[config.mk]
export PLATFORM = asap7
export DESIGN_NAME = mux_arb_n
export DESIGN_NICKNAME = d
export VERILOG_FILES = /design/src/rtl/mux_arb_n.sv
export SDC_FILE = /design/constraint.sdc
export NUM_CORES = 1
export LEC_CHECK = 0
export BUFFER_PORTS_ARGS = -buffer_cell BUFx4_ASAP7_75t_R
export CORE_MARGIN = 0.5
export CORE_UTILIZATION = 35
export CORNER = WC
export CTS_CLUSTER_SIZE = 8
export DETAILED_ROUTE_END_ITERATION = 8
export GPL_TIMING_DRIVEN = 0
export HOLD_SLACK_MARGIN = 5.0
export PLACE_DENSITY = 0.76
export SYNTH_ARGS = -nofsm -noshare
export SYNTH_HDL_FRONTEND = slang
export SYNTH_SLANG_ARGS = --single-unit
[constraint.sdc]
# times in ps, capacitances in fF
create_clock -name clk -period 420 [get_ports clk]
set_clock_uncertainty 10 [all_clocks]
set_input_delay 21 -clock clk [delete_from_list [all_inputs] [get_ports clk]]
set_output_delay 21 -clock clk [all_outputs]
set_load 2 [all_outputs]
[src/rtl/mux_arb_n.sv]
// mux_arb_n: N-channel registered multiplexer with a valid/ready handshake
// on every input and on the output. One output register gives one-cycle
// latency at full throughput.
// Channel choice is an explicit selector. When the MUX_ARB_RR_EN macro is
// defined, round-robin arbitration is also built and mode_i picks between
// the two. When the macro is undefined, mode_i is ignored.

// Per-channel handshake and data gating. The top level ORs the gated words
// together, so it needs no wide index mux.
module mux_arb_n_lane #(
    parameter int WIDTH = 32
) (
    input  logic             gnt,
    input  logic             load,
    input  logic [WIDTH-1:0] data,
    output logic             ready,
    output logic [WIDTH-1:0] data_gated
);
    // Only the granted channel sees ready, and only when the register can load.
    assign ready      = load & gnt;
    // A non-granted channel contributes zero to the OR tree.
    assign data_gated = gnt ? data : '0;
endmodule

module mux_arb_n #(
    parameter int WIDTH    = 32,
    parameter int CHANNELS = 4,
    parameter int SEL_W    = $clog2(CHANNELS)
) (
    input  logic                      clk,
    input  logic                      reset,
    input  logic [WIDTH*CHANNELS-1:0] data_i,
    input  logic [CHANNELS-1:0]       valid_i,
    output logic [CHANNELS-1:0]       ready_o,
    input  logic [SEL_W-1:0]          selector,
    input  logic                      mode_i,
    output logic [WIDTH-1:0]          data_o,
    output logic                      valid_o,
    input  logic                      ready_i,
    output logic [SEL_W-1:0]          chan_o
);
    logic                           load;
    logic                           xfer_in;
    logic [CHANNELS-1:0]            sel_oh;
    logic [CHANNELS-1:0]            gnt_oh;
    logic                           gnt_vld;
    logic [SEL_W-1:0]               gnt_idx;
    logic [CHANNELS-1:0][WIDTH-1:0] data_gated;
    logic [WIDTH-1:0]               data_mux;

    // The register accepts a word when it is empty or is draining this cycle.
    // Reset forces every ready_o bit low while it is held.
    assign load = ~reset & (~valid_o | ready_i);

    // Select mode: decode the selector to one-hot. An out-of-range index
    // matches no channel, so it can never grant.
    always_comb begin
        sel_oh = '0;
        for (int k = 0; k < CHANNELS; k++)
            sel_oh[k] = valid_i[k] && (selector == SEL_W'(k));
    end

`ifdef MUX_ARB_RR_EN
    logic [SEL_W-1:0]    ptr;
    logic [CHANNELS-1:0] rr_oh;
    int                  rr_best;
    int                  rr_dist;

    // Round-robin: take the valid channel nearest after ptr, wrapping. The
    // distance of channel k is (k - ptr - 1) mod CHANNELS, so ptr+1 has
    // distance 0 and ptr itself has the largest distance.
    always_comb begin
        rr_oh   = '0;
        rr_best = CHANNELS;
        rr_dist = 0;
        for (int k = 0; k < CHANNELS; k++) begin
            rr_dist = (k + 2*CHANNELS - 1 - int'(ptr)) % CHANNELS;
            if (valid_i[k] && rr_dist < rr_best) begin
                rr_best  = rr_dist;
                rr_oh    = '0;
                rr_oh[k] = 1'b1;
            end
        end
    end

    assign gnt_oh = mode_i ? rr_oh : sel_oh;

    // ptr follows the winner only on round-robin transfers. Reset sets it
    // to the last channel, so channel 0 wins first.
    always_ff @(posedge clk or posedge reset) begin
        if (reset)
            ptr <= SEL_W'(CHANNELS-1);
        else if (xfer_in && mode_i)
            ptr <= gnt_idx;
    end
`else
    logic unused_mode;

    assign unused_mode = mode_i;
    assign gnt_oh      = sel_oh;
`endif

    assign gnt_vld = |gnt_oh;
    assign xfer_in = load & gnt_vld;

    // Encode the one-hot grant into the channel index stored in chan_o.
    always_comb begin
        gnt_idx = '0;
        for (int k = 0; k < CHANNELS; k++)
            if (gnt_oh[k]) gnt_idx = SEL_W'(k);
    end

    genvar g;
    generate
        for (g = 0; g < CHANNELS; g++) begin : g_lane
            mux_arb_n_lane #(.WIDTH(WIDTH)) u_lane (
                .gnt        (gnt_oh[g]),
                .load       (load),
                .data       (data_i[g*WIDTH +: WIDTH]),
                .ready      (ready_o[g]),
                .data_gated (data_gated[g])
            );
        end
    endgenerate

    // OR the gated lane words together. At most one lane is non-zero.
    always_comb begin
        data_mux = '0;
        for (int k = 0; k < CHANNELS; k++)
            data_mux = data_mux | data_gated[k];
    end

    // Output register. A fill wins over a drain, and a drain alone only
    // clears valid_o, so data_o and chan_o keep the last word.
    always_ff @(posedge clk or posedge reset) begin
        if (reset) begin
            data_o  <= '0;
            valid_o <= 1'b0;
            chan_o  <= '0;
        end else if (xfer_in) begin
            data_o  <= data_mux;
            valid_o <= 1'b1;
            chan_o  <= gnt_idx;
        end else if (ready_i) begin
            valid_o <= 1'b0;
        end
    end
endmodule
# Yosys cells after proc, flatten, opt, wreduce, memory -nomap -nowiden
# Index checks and enable logic that the tools add are counted.
word_totals:
  out_inout_bits: 39
  mem_count: 0
  in_bits: 138
  latch_bits: 0
  ramBits: 0
  ff_bits: 35
  word_cells: 34
  mem_bits_ro: 0
classes:
  reduce_logical: 7
  add_sub_neg: 0
  mul: 0
  order_cmp: 0
  bitwise_logic: 12
  n_mux: 9
  eq_ne: 3
  div: 0
  n_shift: 0
ops:
  columns: ["op", "n"]
  rows:
  - ["two-way mux 32 bit", 4]
  - ["OR 32 bit", 3]
  - ["AND 1 bit", 6]
  - ["== test 2 bit, second input constant", 2]
  - ["logical AND 1 bit", 4]
  - ["two-way mux 2 bit", 2]
  - ["OR reduction 4 bit", 1]
  - ["two-way mux 1 bit", 3]
  - ["== test 2 x 1 -> 1 bit, second input constant", 1]
  - ["zero test 2 bit", 1]
  - ["NOT 1 bit", 2]
  - ["nonzero test 2 bit", 1]
  - ["OR 1 bit", 1]

# Logic depth before layout (Yosys ltp)
# Gate-level depths: netlist (run 1).
depth:
  ltp_word: 6
  mapped_depth: 6
  ltp_nobuf: 4

# Cells and area by module
# Synthesis (run 1) repeated with hierarchy kept, for this count alone.
hier_totals:
  cells_unflattened: 344
  area_unflattened_um2: 40.853
modules_own_cells:
  columns: ["mod", "area_per_inst_um2", "cells_each", "seq_area_each_um2", "instances"]
  rows:
  - ["mux_arb_n", 27.556, 200, 13.268, 1]
  - ["mux_arb_n_lane", 3.324, 36, 0.000, 4]

# Worst setup path before layout (run 1)
# No wires, ideal clock.
synth_timing:
  path_kind: "register -> register"
  startpoint: "reg valid_o"
  endpoint: "reg data_o[10]"
  path_stages_with_launch: 6
  n_path_buf: 2
  slack_ps: 61.9
  arrival_ps: 313.5
  synth_period_minus_slack_ps: 358.1
  setup_ps: 34.6
  cell_sequence: "DFFASRHQNx1 > OA21x2 > BUFx6f > BUFx4 > AO31x2 > OA31x2"
synth_via:
  elab_chain_len: 4
synth_rtl:
  columns: ["element", "line", "source"]
  rows:
  - ["start: declaration", "38", "output logic valid_o,"]
  - ["start signal: assignment", "138", "valid_o <= 1'b0;"]
  - ["start signal: assignment", "142", "valid_o <= 1'b1;"]
  - ["start signal: assignment", "145", "valid_o <= 1'b0;"]
  - ["NOT 1 bit", "53", "assign load = ~reset & (~valid_o | ready_i);"]
  - ["OR 1 bit", "53", null]
  - ["AND 1 bit", "53", null]
  - ["AND 1 bit", "104", "assign xfer_in = load & gnt_vld;"]
  - ["end signal: assignment", "141", "data_o <= data_mux;"]
  - ["end: declaration", "37", "output logic [WIDTH-1:0] data_o,"]
# Every way passes these cells.
# A chain may end at the register's enable or synchronous reset.

# Worst setup path in the final report (run 1)
layout_timing:
  startpoint: "reg valid_o"
  endpoint: "reg data_o[27]"
# Same word-level chain as after synthesis.

==> metrics.cfg, run 1 <==
[status]
status=completed

[global_routing]
grt_overflow=0
grt_max_degree=36
grt_pass1_wl_um=2090
track_usage_pct=11.4
grt_pass1_vias=4116

[logic_synthesis]
yosysWarnings=1
ys_top_cells_by_area=DFFASRHQNx1, AO31x2, AO32x1, OA31x2, INVx1
synthFlopType=DFFASRHQNx1
async_flop_share_pct=100
yosysTopAreaCellShare_pct=30.5
syn-cell-area_um2=43.4
syn_inst=255
ys_seq_elements=35
avgSynthCellArea_um2=0.170
synth_cell_type_count=24
ys_seq_area_share_pct=30.5
synth_top_area_cell=DFFASRHQNx1

[timing]
rsz0062_at_grt=no
slew-limit-headroom_pct=24.4
max_freq_mhz=2470
tightest_slew_ps=242
setup_viol=0
hold_violations=0
min_period_ps=406
setup-tns-final_ps=0
final-max-slew-violation-count=0
setup_ws_ps=14.3
post-route-period-util_pct=96.6

[cells_and_area]
layout_common_cells=BUFx4, AO32x1, BUFx2
area_growth_pct=56.0
antenna_cells=0
final_common_cell=BUFx4
fin_area_um2=67.8
final_nets=633
drive_gt1_share_pct=65.3

[die]
start_util_pct=35.4
die-area_um2=147
io_pins=177
die_width_um=12.1
fp.dieH_um=12.1
core_um2=123
rows=41

[worst_setup_path]
cp_max_fo=12
r2r.worst_path.cells=5
worst-endpoint-required_ps=463
rr_startpoint=valid_o
r2r_slack_ps=14
arrival_ps=449
rr_endpoint=data_o[27]
startpoint_type=register
startpoint=valid_o
critPathKind=reg2reg
end_kind=register
crit_path_end=data_o[27]

[placed_design]
dp_slack_ps=-3.03
portBuffers=174
gp_congestion=0.552
hpwl_um=1100
post_dp_cell_area_um2=65.1

[power]
power.leakage_nw=730
power.total_uw=334
max-vdd-ir-drop_v=0.00249
cellPowerDensity_nw_per_um2=4930

[detailed_routing]
drc=0
dr.pass1.iters=4
m2_length_um=489
drt-total-wl_um=1430
routed-wl-m4_um=173
vias=4137
drtAntennaViolNets=0
drtIter0Drc=122
routed-wl-m3_um=674
wl_per_cell_um=2.47
routed_via_density=7.16

[clock_network]
clockBufferDepth=2
clock_sinks=35
clkTransAtPathRegs_ps=34
ctsResizeCount=0
tritoncts=built
clock_latency_ps=77
cts_root_buf=BUFx4
cts.htree.levels=2
numCtsBuffers=5

[worst_hold_path]
hold_class=in2reg

[job]
drv_cap=0

[worst max-delay path: stages, from the launching register on]
cell         delay [ps]
DFFASRHQNx1          89
OA21x2               80
BUFx6f               56
BUFx4                61
AO31x2               40
OA31x2               42
[layout make-up]
class | instances | area (um2)
plain buffers | 33 | 3.79
clock buffers | 8 | 0.860
fillers | 625 | 54.8
inverters | 38 | 1.76
multi-input cells | 147 | 24.5
flip-flops and latches | 35 | 13.3
well taps | 82 | 2.39
tie cells | 35 | 1.53
repair buffers | 200 | 19.7
[stage by stage]
stage / instances / hold slack [ps] / utilization (%)
after floorplan: 289 / 3.13 / -
after global routing: 578 / 5.03 / 55.3
after CTS: 560 / 5.12 / 54.2
after global placement: 545 / 36.9 / 53.1
final: 578 / 6.31 / 55.3
after detailed placement: 545 / 37.6 / 53.1
[cells in the mapped netlist, drive strengths merged (2+ instances only)]
cell type / count
OA21: 2
OA31: 32
AO32: 64
DFFASRHQN: 35
AO211: 2
AND2: 7
INV: 38
AND3: 3
AO31: 32
BUF: 34
AO21: 2
[worst min path at each step]
stage,from,to,cells after the start
4_1_cts,data_i[75],data_o[11],3
3_3_place_gp,ready_i,valid_o,2
3_5_place_dp,ready_i,valid_o,2
6_report,data_i[24],data_o[24],3
5_1_grt,data_i[86],data_o[22],3
2_1_floorplan,ready_i,valid_o,1
[layer usage]
| metal | part of all wire (%) | global-route usage (%) | vias up |
|---|---|---|---|
| M1 | - | - | 1470 |
| M7 | 0 | 0 | - |
| M2 | 34 | 25.3 | 2172 |
| M3 | 47 | 22.7 | 373 |
| M5 | 6.4 | 4.05 | 0 |
| M4 | 12 | 3.74 | 122 |
| M6 | 0 | 0 | 0 |
[cells by family (layout without fill, tap and decap cells)]
logic type / after synthesis / in the layout / synth area share, %
other: 1 / 35 / 0.101
buffers and inverters: 72 / 279 / 13.0
and+or+nand+nor: 11 / 11 / 3.36
DFF: 35 / 35 / 30.5
AOI/OAI and AO/OA: 136 / 136 / 53.0
[registers in the layout, summed over array words and instances (netlist names)]
name and cells:
valid_o 1, data_o 32, chan_o 2
[repair_timing]
item	in CTS	in global routing
setup buffers	1	0
endpoints found under the hold margin	37	16
endpoints found under the setup margin	4	0
hold buffers	7	18
[report_power, final]
group / total (mW) / internal, mW / switching, mW
Combinational: 0.179 / 0.107 / 0.0721
Clock: 0.0540 / 0.0282 / 0.0258
Sequential: 0.100 / 0.0949 / 0.00547
Total: 0.334 / 0.230 / 0.103
No activity file was read; power rests on OpenSTA's default activity.
==> inputs of run 2 (changes only) <==
--- a/config.mk
+++ b/config.mk
@@ -13,7 +13,7 @@
 export DETAILED_ROUTE_END_ITERATION = 8
 export GPL_TIMING_DRIVEN = 0
 export HOLD_SLACK_MARGIN = 5.0
-export PLACE_DENSITY = 0.76
+export PLACE_DENSITY = 0.79
 export SYNTH_ARGS = -nofsm -noshare
 export SYNTH_HDL_FRONTEND = slang
 export SYNTH_SLANG_ARGS = --single-unit
==> constraint.sdc (replaced) <==
# times in ps, capacitances in fF
create_clock -name clk -period 325 [get_ports clk]
set_clock_uncertainty 10 [all_clocks]
set_input_delay 16.25 -clock clk [delete_from_list [all_inputs] [get_ports clk]]
set_output_delay 16.25 -clock clk [all_outputs]
set_load 2 [all_outputs]
==> run 2 against run 1 <==
Against the previous run:
- the run now ends with setup timing unresolved
- largest cell class is now buffers
- fmax increased by 13%
- cell count increased by 9.2%
- worst hold slack got worse by 0.22 ps
- critical path depth increased by 1
- worst setup slack got worse by 47 ps
- sequential power increased by 30%
- largest power group unchanged
- combinational power increased by 40%
==> metrics.cfg, run 2 (synthesized netlist as in run 1, its figures left out) <==
[timing]
setup-tns-final_ps=-944  ; -944 ps
setup_viol=39  ; +39
hold_violations=0  ; unchanged
final-max-slew-violation-count=0  ; unchanged
min_period_ps=358  ; -47.6 ps
hold_ws_ps=6.08  ; -0.222 ps
tightest_slew_ps=239  ; -2.51 ps
rsz0062_at_grt=yes
max_freq_mhz=2790  ; +13%
post-route-period-util_pct=110  ; +14 points
setup_ws_ps=-33.0  ; -47.4 ps
slew-limit-headroom_pct=25.2  ; +0.78 points

[detailed_routing]
drt-total-wl_um=1520  ; +6.4%
drc=0  ; unchanged
drtAntennaViolNets=0  ; unchanged
wl_per_cell_um=2.41  ; -2.6%
drtIter0Drc=93  ; -24%
routed_via_density=7.01  ; -2.0%
dr.pass1.iters=4  ; unchanged
vias=4425  ; +7.0%

[clock_network]
tritoncts=built
numCtsBuffers=5  ; unchanged
cts_root_buf=BUFx4
cts.htree.levels=2  ; unchanged
clock_sinks=35  ; unchanged
clockBufferDepth=2  ; unchanged
clock_latency_ps=78  ; about the same
clkTransAtPathRegs_ps=32  ; -3 ps

[global_routing]
grt_max_degree=36  ; unchanged
grt_pass1_wl_um=2230  ; +6.7%
track_usage_pct=12.1  ; +0.68 points
grt_overflow=0  ; unchanged
grt_pass1_vias=4475  ; +8.7%

[die]
die_width_um=12.1  ; unchanged
core_um2=123  ; unchanged
start_util_pct=35.4  ; unchanged
io_pins=177  ; unchanged
die-area_um2=147  ; unchanged
rows=41  ; unchanged
fp.dieH_um=12.1  ; unchanged

[placed_design]
hpwl_um=1090  ; -0.43%
dp_cells=545  ; unchanged
dp_slack_ps=-72.2  ; -69.2 ps
portBuffers=174  ; unchanged
post_dp_cell_area_um2=65.2  ; +0.13%
gp_congestion=0.555  ; +0.58%

[worst_setup_path]
end_kind=register
crit_buf_inv=3  ; +1
arrival_ps=401  ; -48 ps
rr_startpoint=valid_o
path_cells=OA21x2, BUFx6f, NAND3x2, BUFx6f, BUFx12f, OA31x2
worst-endpoint-required_ps=368  ; -96 ps
crit_family=buffers and inverters
cp_max_fo=10  ; -2
startpoint=valid_o
startpoint_type=register
max_stage_delay_ps=98  ; +9 ps
cpMostUsedCell=BUFx6f
critPathKind=reg2reg
critPathSlowestCell=DFFASRHQNx1

[cells_and_area]
final_common_cell=BUFx4
largestRegisters=data_o (32), chan_o (2), valid_o (1)
layout_common_cells=BUFx4, BUFx2, AO32x1
nFillCells=588  ; -5.9%
largest_reg_flops=32  ; unchanged
fin_area_um2=73.2  ; +8.0%
multi_input_area_um2=24.7  ; +0.71%
antenna_cells=0  ; unchanged
top_register=data_o
final_nets=687  ; +8.5%
drive_gt1_share_pct=68.7  ; +3.3 points
seqCellArea_um2=13.3  ; unchanged
area_growth_pct=68.5
final_cells=631  ; +9.2%

[worst_hold_path]
hp-start=data_i[29]
hold_class=in2reg

[power]
power.leakage_nw=825  ; +13%
max-vdd-ir-drop_v=0.00317  ; +27%
cellPowerDensity_nw_per_um2=6180  ; +25%

[status]
status=finished, violations left
violations=setup timing

[job]
drv_cap=0  ; unchanged

==> run 2: cell count changes in the layout (fill, tap and decap cells not counted), sizes merged <==
cell	delta
BUF	+53
==> run 2: path summary, 6_finish.rpt <==
check | endpoint | slack (ps) | cells past startpoint
setup / recovery | data_o[9] | -33 | 6
hold / removal | data_o[29] | 6 | 3
setup reg to reg | data_o[9] | -33 | 6
hold reg to reg | chan_o[0] | 96 | 2
max in group asynchronous | chan_o[1] | 222 | 3
min in group asynchronous | data_o[31] | 27 | 3
==> run 2: layout make-up <==
class / instances / area share [%]
multi-input combinational: 147 / 33.7
sequential: 35 / 18.1
inverter: 38 / 2.41
tie: 35 / 2.09
timing repair buffer: 258 / 34.1
buffer: 29 / 5.06
clock buffer: 7 / 1.22
tap: 82 / 3.27
==> run 2: worst reg2reg max path, stage by stage, from the launching register on <==
cell and delay [ps]:
DFFASRHQNx1 98, OA21x2 49, BUFx6f 31, NAND3x2 32, BUFx6f 39, BUFx12f 30
OA31x2 44
==> run 2: report_power, final <==
part           switching [mW]  total, mW  leakage [nW]  internal, mW
logic                  0.0985      0.250           722         0.151
registers             0.00693      0.130          87.3         0.123
clock network          0.0324     0.0722          15.8        0.0398
==> run 2: layer usage <==
| metal | routed length [um] | track usage (%) |
|---|---|---|
| M2 | 498 | 25.4 |
| M3 | 754 | 25.7 |
| M4 | 168 | 3.26 |
| M5 | 98 | 4.41 |
| M6 | 0 | 0 |
| M7 | 0 | 0 |
==> run 2: per-stage QoR <==
step | utilization (%) | power (mW)
floorplan | - | 0.267
global placement | 53.2 | 0.356
detailed placement | 53.2 | 0.359
CTS | 59.3 | 0.451
global route | 59.7 | 0.465
finish | 59.7 | 0.452
==> run 2: what timing repair did <==
| action | CTS | global route |
|---|---|---|
| cloned | 3 | 0 |
| hold buffers | 65 | 6 |
| setup endpoints to repair | 38 | 39 |
| hold endpoints to repair | 68 | 6 |
| resized for setup | 26 | 0 |
| pin swaps | 4 | 0 |
| setup buffers | 9 | 1 |
==> inputs of run 3 (changes only) <==
--- a/config.mk
+++ b/config.mk
@@ -5,15 +5,16 @@
 export SDC_FILE = /design/constraint.sdc
 export NUM_CORES = 1
 export LEC_CHECK = 0
+export ABC_AREA = 1
 export BUFFER_PORTS_ARGS = -buffer_cell BUFx4_ASAP7_75t_R
 export CORE_MARGIN = 0.5
 export CORE_UTILIZATION = 35
 export CORNER = WC
 export CTS_CLUSTER_SIZE = 8
 export DETAILED_ROUTE_END_ITERATION = 8
-export GPL_TIMING_DRIVEN = 0
+export GPL_TIMING_DRIVEN = 1
 export HOLD_SLACK_MARGIN = 5.0
-export PLACE_DENSITY = 0.79
+export PLACE_DENSITY = 0.77
 export SYNTH_ARGS = -nofsm -noshare
 export SYNTH_HDL_FRONTEND = slang
 export SYNTH_SLANG_ARGS = --single-unit
==> constraint.sdc (replaced) <==
# times in ps, capacitances in fF
create_clock -name clk -period 325 [get_ports clk]
set_clock_uncertainty 10 [all_clocks]
set_input_delay 32.5 -clock clk [delete_from_list [all_inputs] [get_ports clk]]
set_output_delay 32.5 -clock clk [all_outputs]
set_load 2 [all_outputs]
==> run 3 against run 2 <==
Against the previous run:
- the run still ends with setup timing unresolved
- cell count rose by 16%
- synthesized cell count rose by 62%
- cell area rose by 3.6%
- core utilization fell by 6.2 points
- worst hold slack improved by 0.47 ps
- worst setup slack got worse by 0.98 ps
- critical endpoint is now ready_o[3]
- largest cell class is now multi-input gates
- largest power group unchanged
==> metrics.cfg, run 3 <==
[die]
core_um2=142  ; +16%
die-area_um2=169  ; +15%
start_util_pct=35.7  ; +0.21 points
io_pins=177  ; unchanged
rows=44  ; +7.3%
fp.dieH_um=13.0  ; +7.2%
die_width_um=13.0  ; +7.2%

[status]
violations=setup timing
status=finished, violations left

[global_routing]
grt_max_degree=36  ; unchanged
grt_pass1_vias=4378  ; -2.2%
grt_overflow=0  ; unchanged
grt_pass1_wl_um=1930  ; -13%
track_usage_pct=9.06  ; -3.0 points

[job]
drv_cap=0  ; unchanged

[worst_setup_path]
critPathSlowestCell=DFFASRHQNx1
crit_family=flip-flops
cpMostUsedCell=BUFx6f
end_kind=output pin
arrival_ps=317  ; -84 ps
path_cells=OA21x2, BUFx6f, INVx6, NOR2x2, BUFx6f
worst-endpoint-required_ps=283  ; -85 ps
max_stage_delay_ps=97  ; about the same
startpoint_type=register
critPathKind=reg2out
r2r_slack_ps=-31  ; +2 ps
crit_buf_inv=3  ; unchanged
cp_max_fo=4  ; -6

[cells_and_area]
final_common_cell=BUFx4
nFillCells=751  ; +28%
top_register=data_o
finish.utilization_pct=53.5  ; -6.2 points
largestRegisters=data_o (32), chan_o (2), valid_o (1)
drive_gt1_share_pct=37.9  ; -31 points
area_growth_pct=50.0
antenna_cells=0  ; unchanged
layout_common_cells=BUFx4, INVx1, OAI21x1, NAND3x1, NAND2x1
final_nets=784  ; +14%
largest_reg_flops=32  ; unchanged

[clock_network]
tritoncts=built
cts.htree.levels=2  ; unchanged
numCtsBuffers=5  ; unchanged
clockBufferDepth=2  ; unchanged
clock_latency_ps=79  ; about the same
cts_root_buf=BUFx4
clkTransAtPathRegs_ps=32  ; about the same
clock_sinks=35  ; unchanged

[power]
cellPowerDensity_nw_per_um2=4980  ; -19%
power.total_uw=378  ; -16%
power.leakage_nw=902  ; +9.3%
max-vdd-ir-drop_v=0.00143  ; -55%

[logic_synthesis]
async_flop_share_pct=100  ; unchanged
synthMostInstantiatedCell=INVx1
syn_inst=414  ; +62%
synth_top_area_cell=DFFASRHQNx1
synth_cell_type_count=23  ; -4.2%
syn-cell-area_um2=50.5  ; +16%
avgSynthCellArea_um2=0.122  ; -28%
ys_seq_elements=35  ; unchanged
yosysWarnings=1  ; unchanged
synth.cells.most_frequent=INVx1, NAND3x1, OAI21x1
yosysTopAreaCellShare_pct=26.2  ; -4.3 points
ys_top_cells_by_area=DFFASRHQNx1, NAND3x1, OAI21x1, NAND2x1, INVx1
synthFlopType=DFFASRHQNx1
ys_seq_area_share_pct=26.2  ; -4.3 points

[detailed_routing]
drc=0  ; unchanged
dr.pass1.iters=3  ; -1
drtIter0Drc=67  ; -28%
vias=4180  ; -5.5%
wl_per_cell_um=1.63  ; -32%
drtAntennaViolNets=0  ; unchanged
routed_via_density=5.69  ; -19%
drt-total-wl_um=1200  ; -21%

[timing]
max_freq_mhz=2790  ; -0.27%
rsz0062_at_grt=yes
final-max-slew-violation-count=0  ; unchanged
setup_ws_ps=-34.0  ; -0.984 ps
hold_violations=0  ; unchanged
setup_viol=39  ; unchanged
slew-limit-headroom_pct=26.1  ; +0.94 points
post-route-period-util_pct=110  ; +0.30 points
tightest_slew_ps=236  ; -3.00 ps
min_period_ps=359  ; +0.984 ps

[placed_design]
portBuffers=175  ; +0.57%
gp_congestion=0.578  ; +4.1%
hpwl_um=977  ; -11%

[worst_hold_path]
hold_class=in2reg

run 3: what timing repair did:
action / CTS / global route
endpoints found under the setup margin: 24 / 39
resized for setup: 30 / 7
hold buffers: 3 / 2
setup buffers: 3 / 0
gates cloned: 1 / 1
pin swaps: 1 / 1
hold endpoints to repair: 2 / 2
run 3: worst paths after layout:
check	from	endpoint	depth (start not counted)
setup / recovery	valid_o	ready_o[3]	5
hold / removal	data_i[119]	data_o[23]	5
setup reg to reg	valid_o	data_o[29]	6
hold reg to reg	chan_o[0]	chan_o[0]	2
max in group asynchronous	reset	data_o[23]	3
min in group asynchronous	reset	data_o[25]	3
run 3: kinds of logic (layout without fill, tap and decap cells):
logic type | after synthesis | in the layout | synth area share [%]
and+or+nand+nor | 159 | 159 | 38.2
other | 1 | 35 | 0.0865
buffers and inverters | 132 | 331 | 14.7
DFF | 35 | 35 | 26.2
AOI/OAI and AO/OA | 87 | 87 | 20.8
run 3: worst min-delay path, cell delays in order:
cell,delay (ps)
BUFx4,34
INVx1,14
OAI22x1,13
NOR2x1,15
OAI21x1,14
run 3: metal layers:
metal / global-route usage [%] / share of wire, % / routed length (um)
M7: 0 / 0 / 0
M6: 0 / 0 / 0
M5: 3.60 / 5.8 / 70
M4: 2.91 / 9.1 / 109
M3: 18.4 / 49 / 585
M2: 19.2 / 36 / 431
run 3: cell type report:
cell class	count	area, um2	area share (%)
multi-input combinational	246	30.0	39.6
timing repair buffer	221	22.9	30.2
sequential	35	13.3	17.5
inverter	102	4.68	6.17
tap	88	2.57	3.38
tie	35	1.53	2.02
clock buffer	8	0.860	1.13
run 3: power by group:
group          switching (mW)  internal (mW)
registers             0.00532          0.102
clock network          0.0319         0.0364
logic                   0.101          0.101
run 3: stage by stage:
| stage | cell area, um2 | setup slack (ps) | hold WS (ps) | cells | TNS, ps |
|---|---|---|---|---|---|
| final | 75.8 | -34.0 | 6.55 | 735 | -921 |
| after global routing | 75.8 | -48.0 | 5.37 | 735 | -1488 |
| after CTS | 75.3 | -39.2 | 5.14 | 732 | -885 |
| after detailed placement | 73.3 | -18.5 | 49.6 | 717 | -317 |
| after global placement | 73.3 | -13.8 | 49.4 | 717 | -222 |
| after floorplan | 52.1 | 1.03 | 14.7 | 448 | 0 |
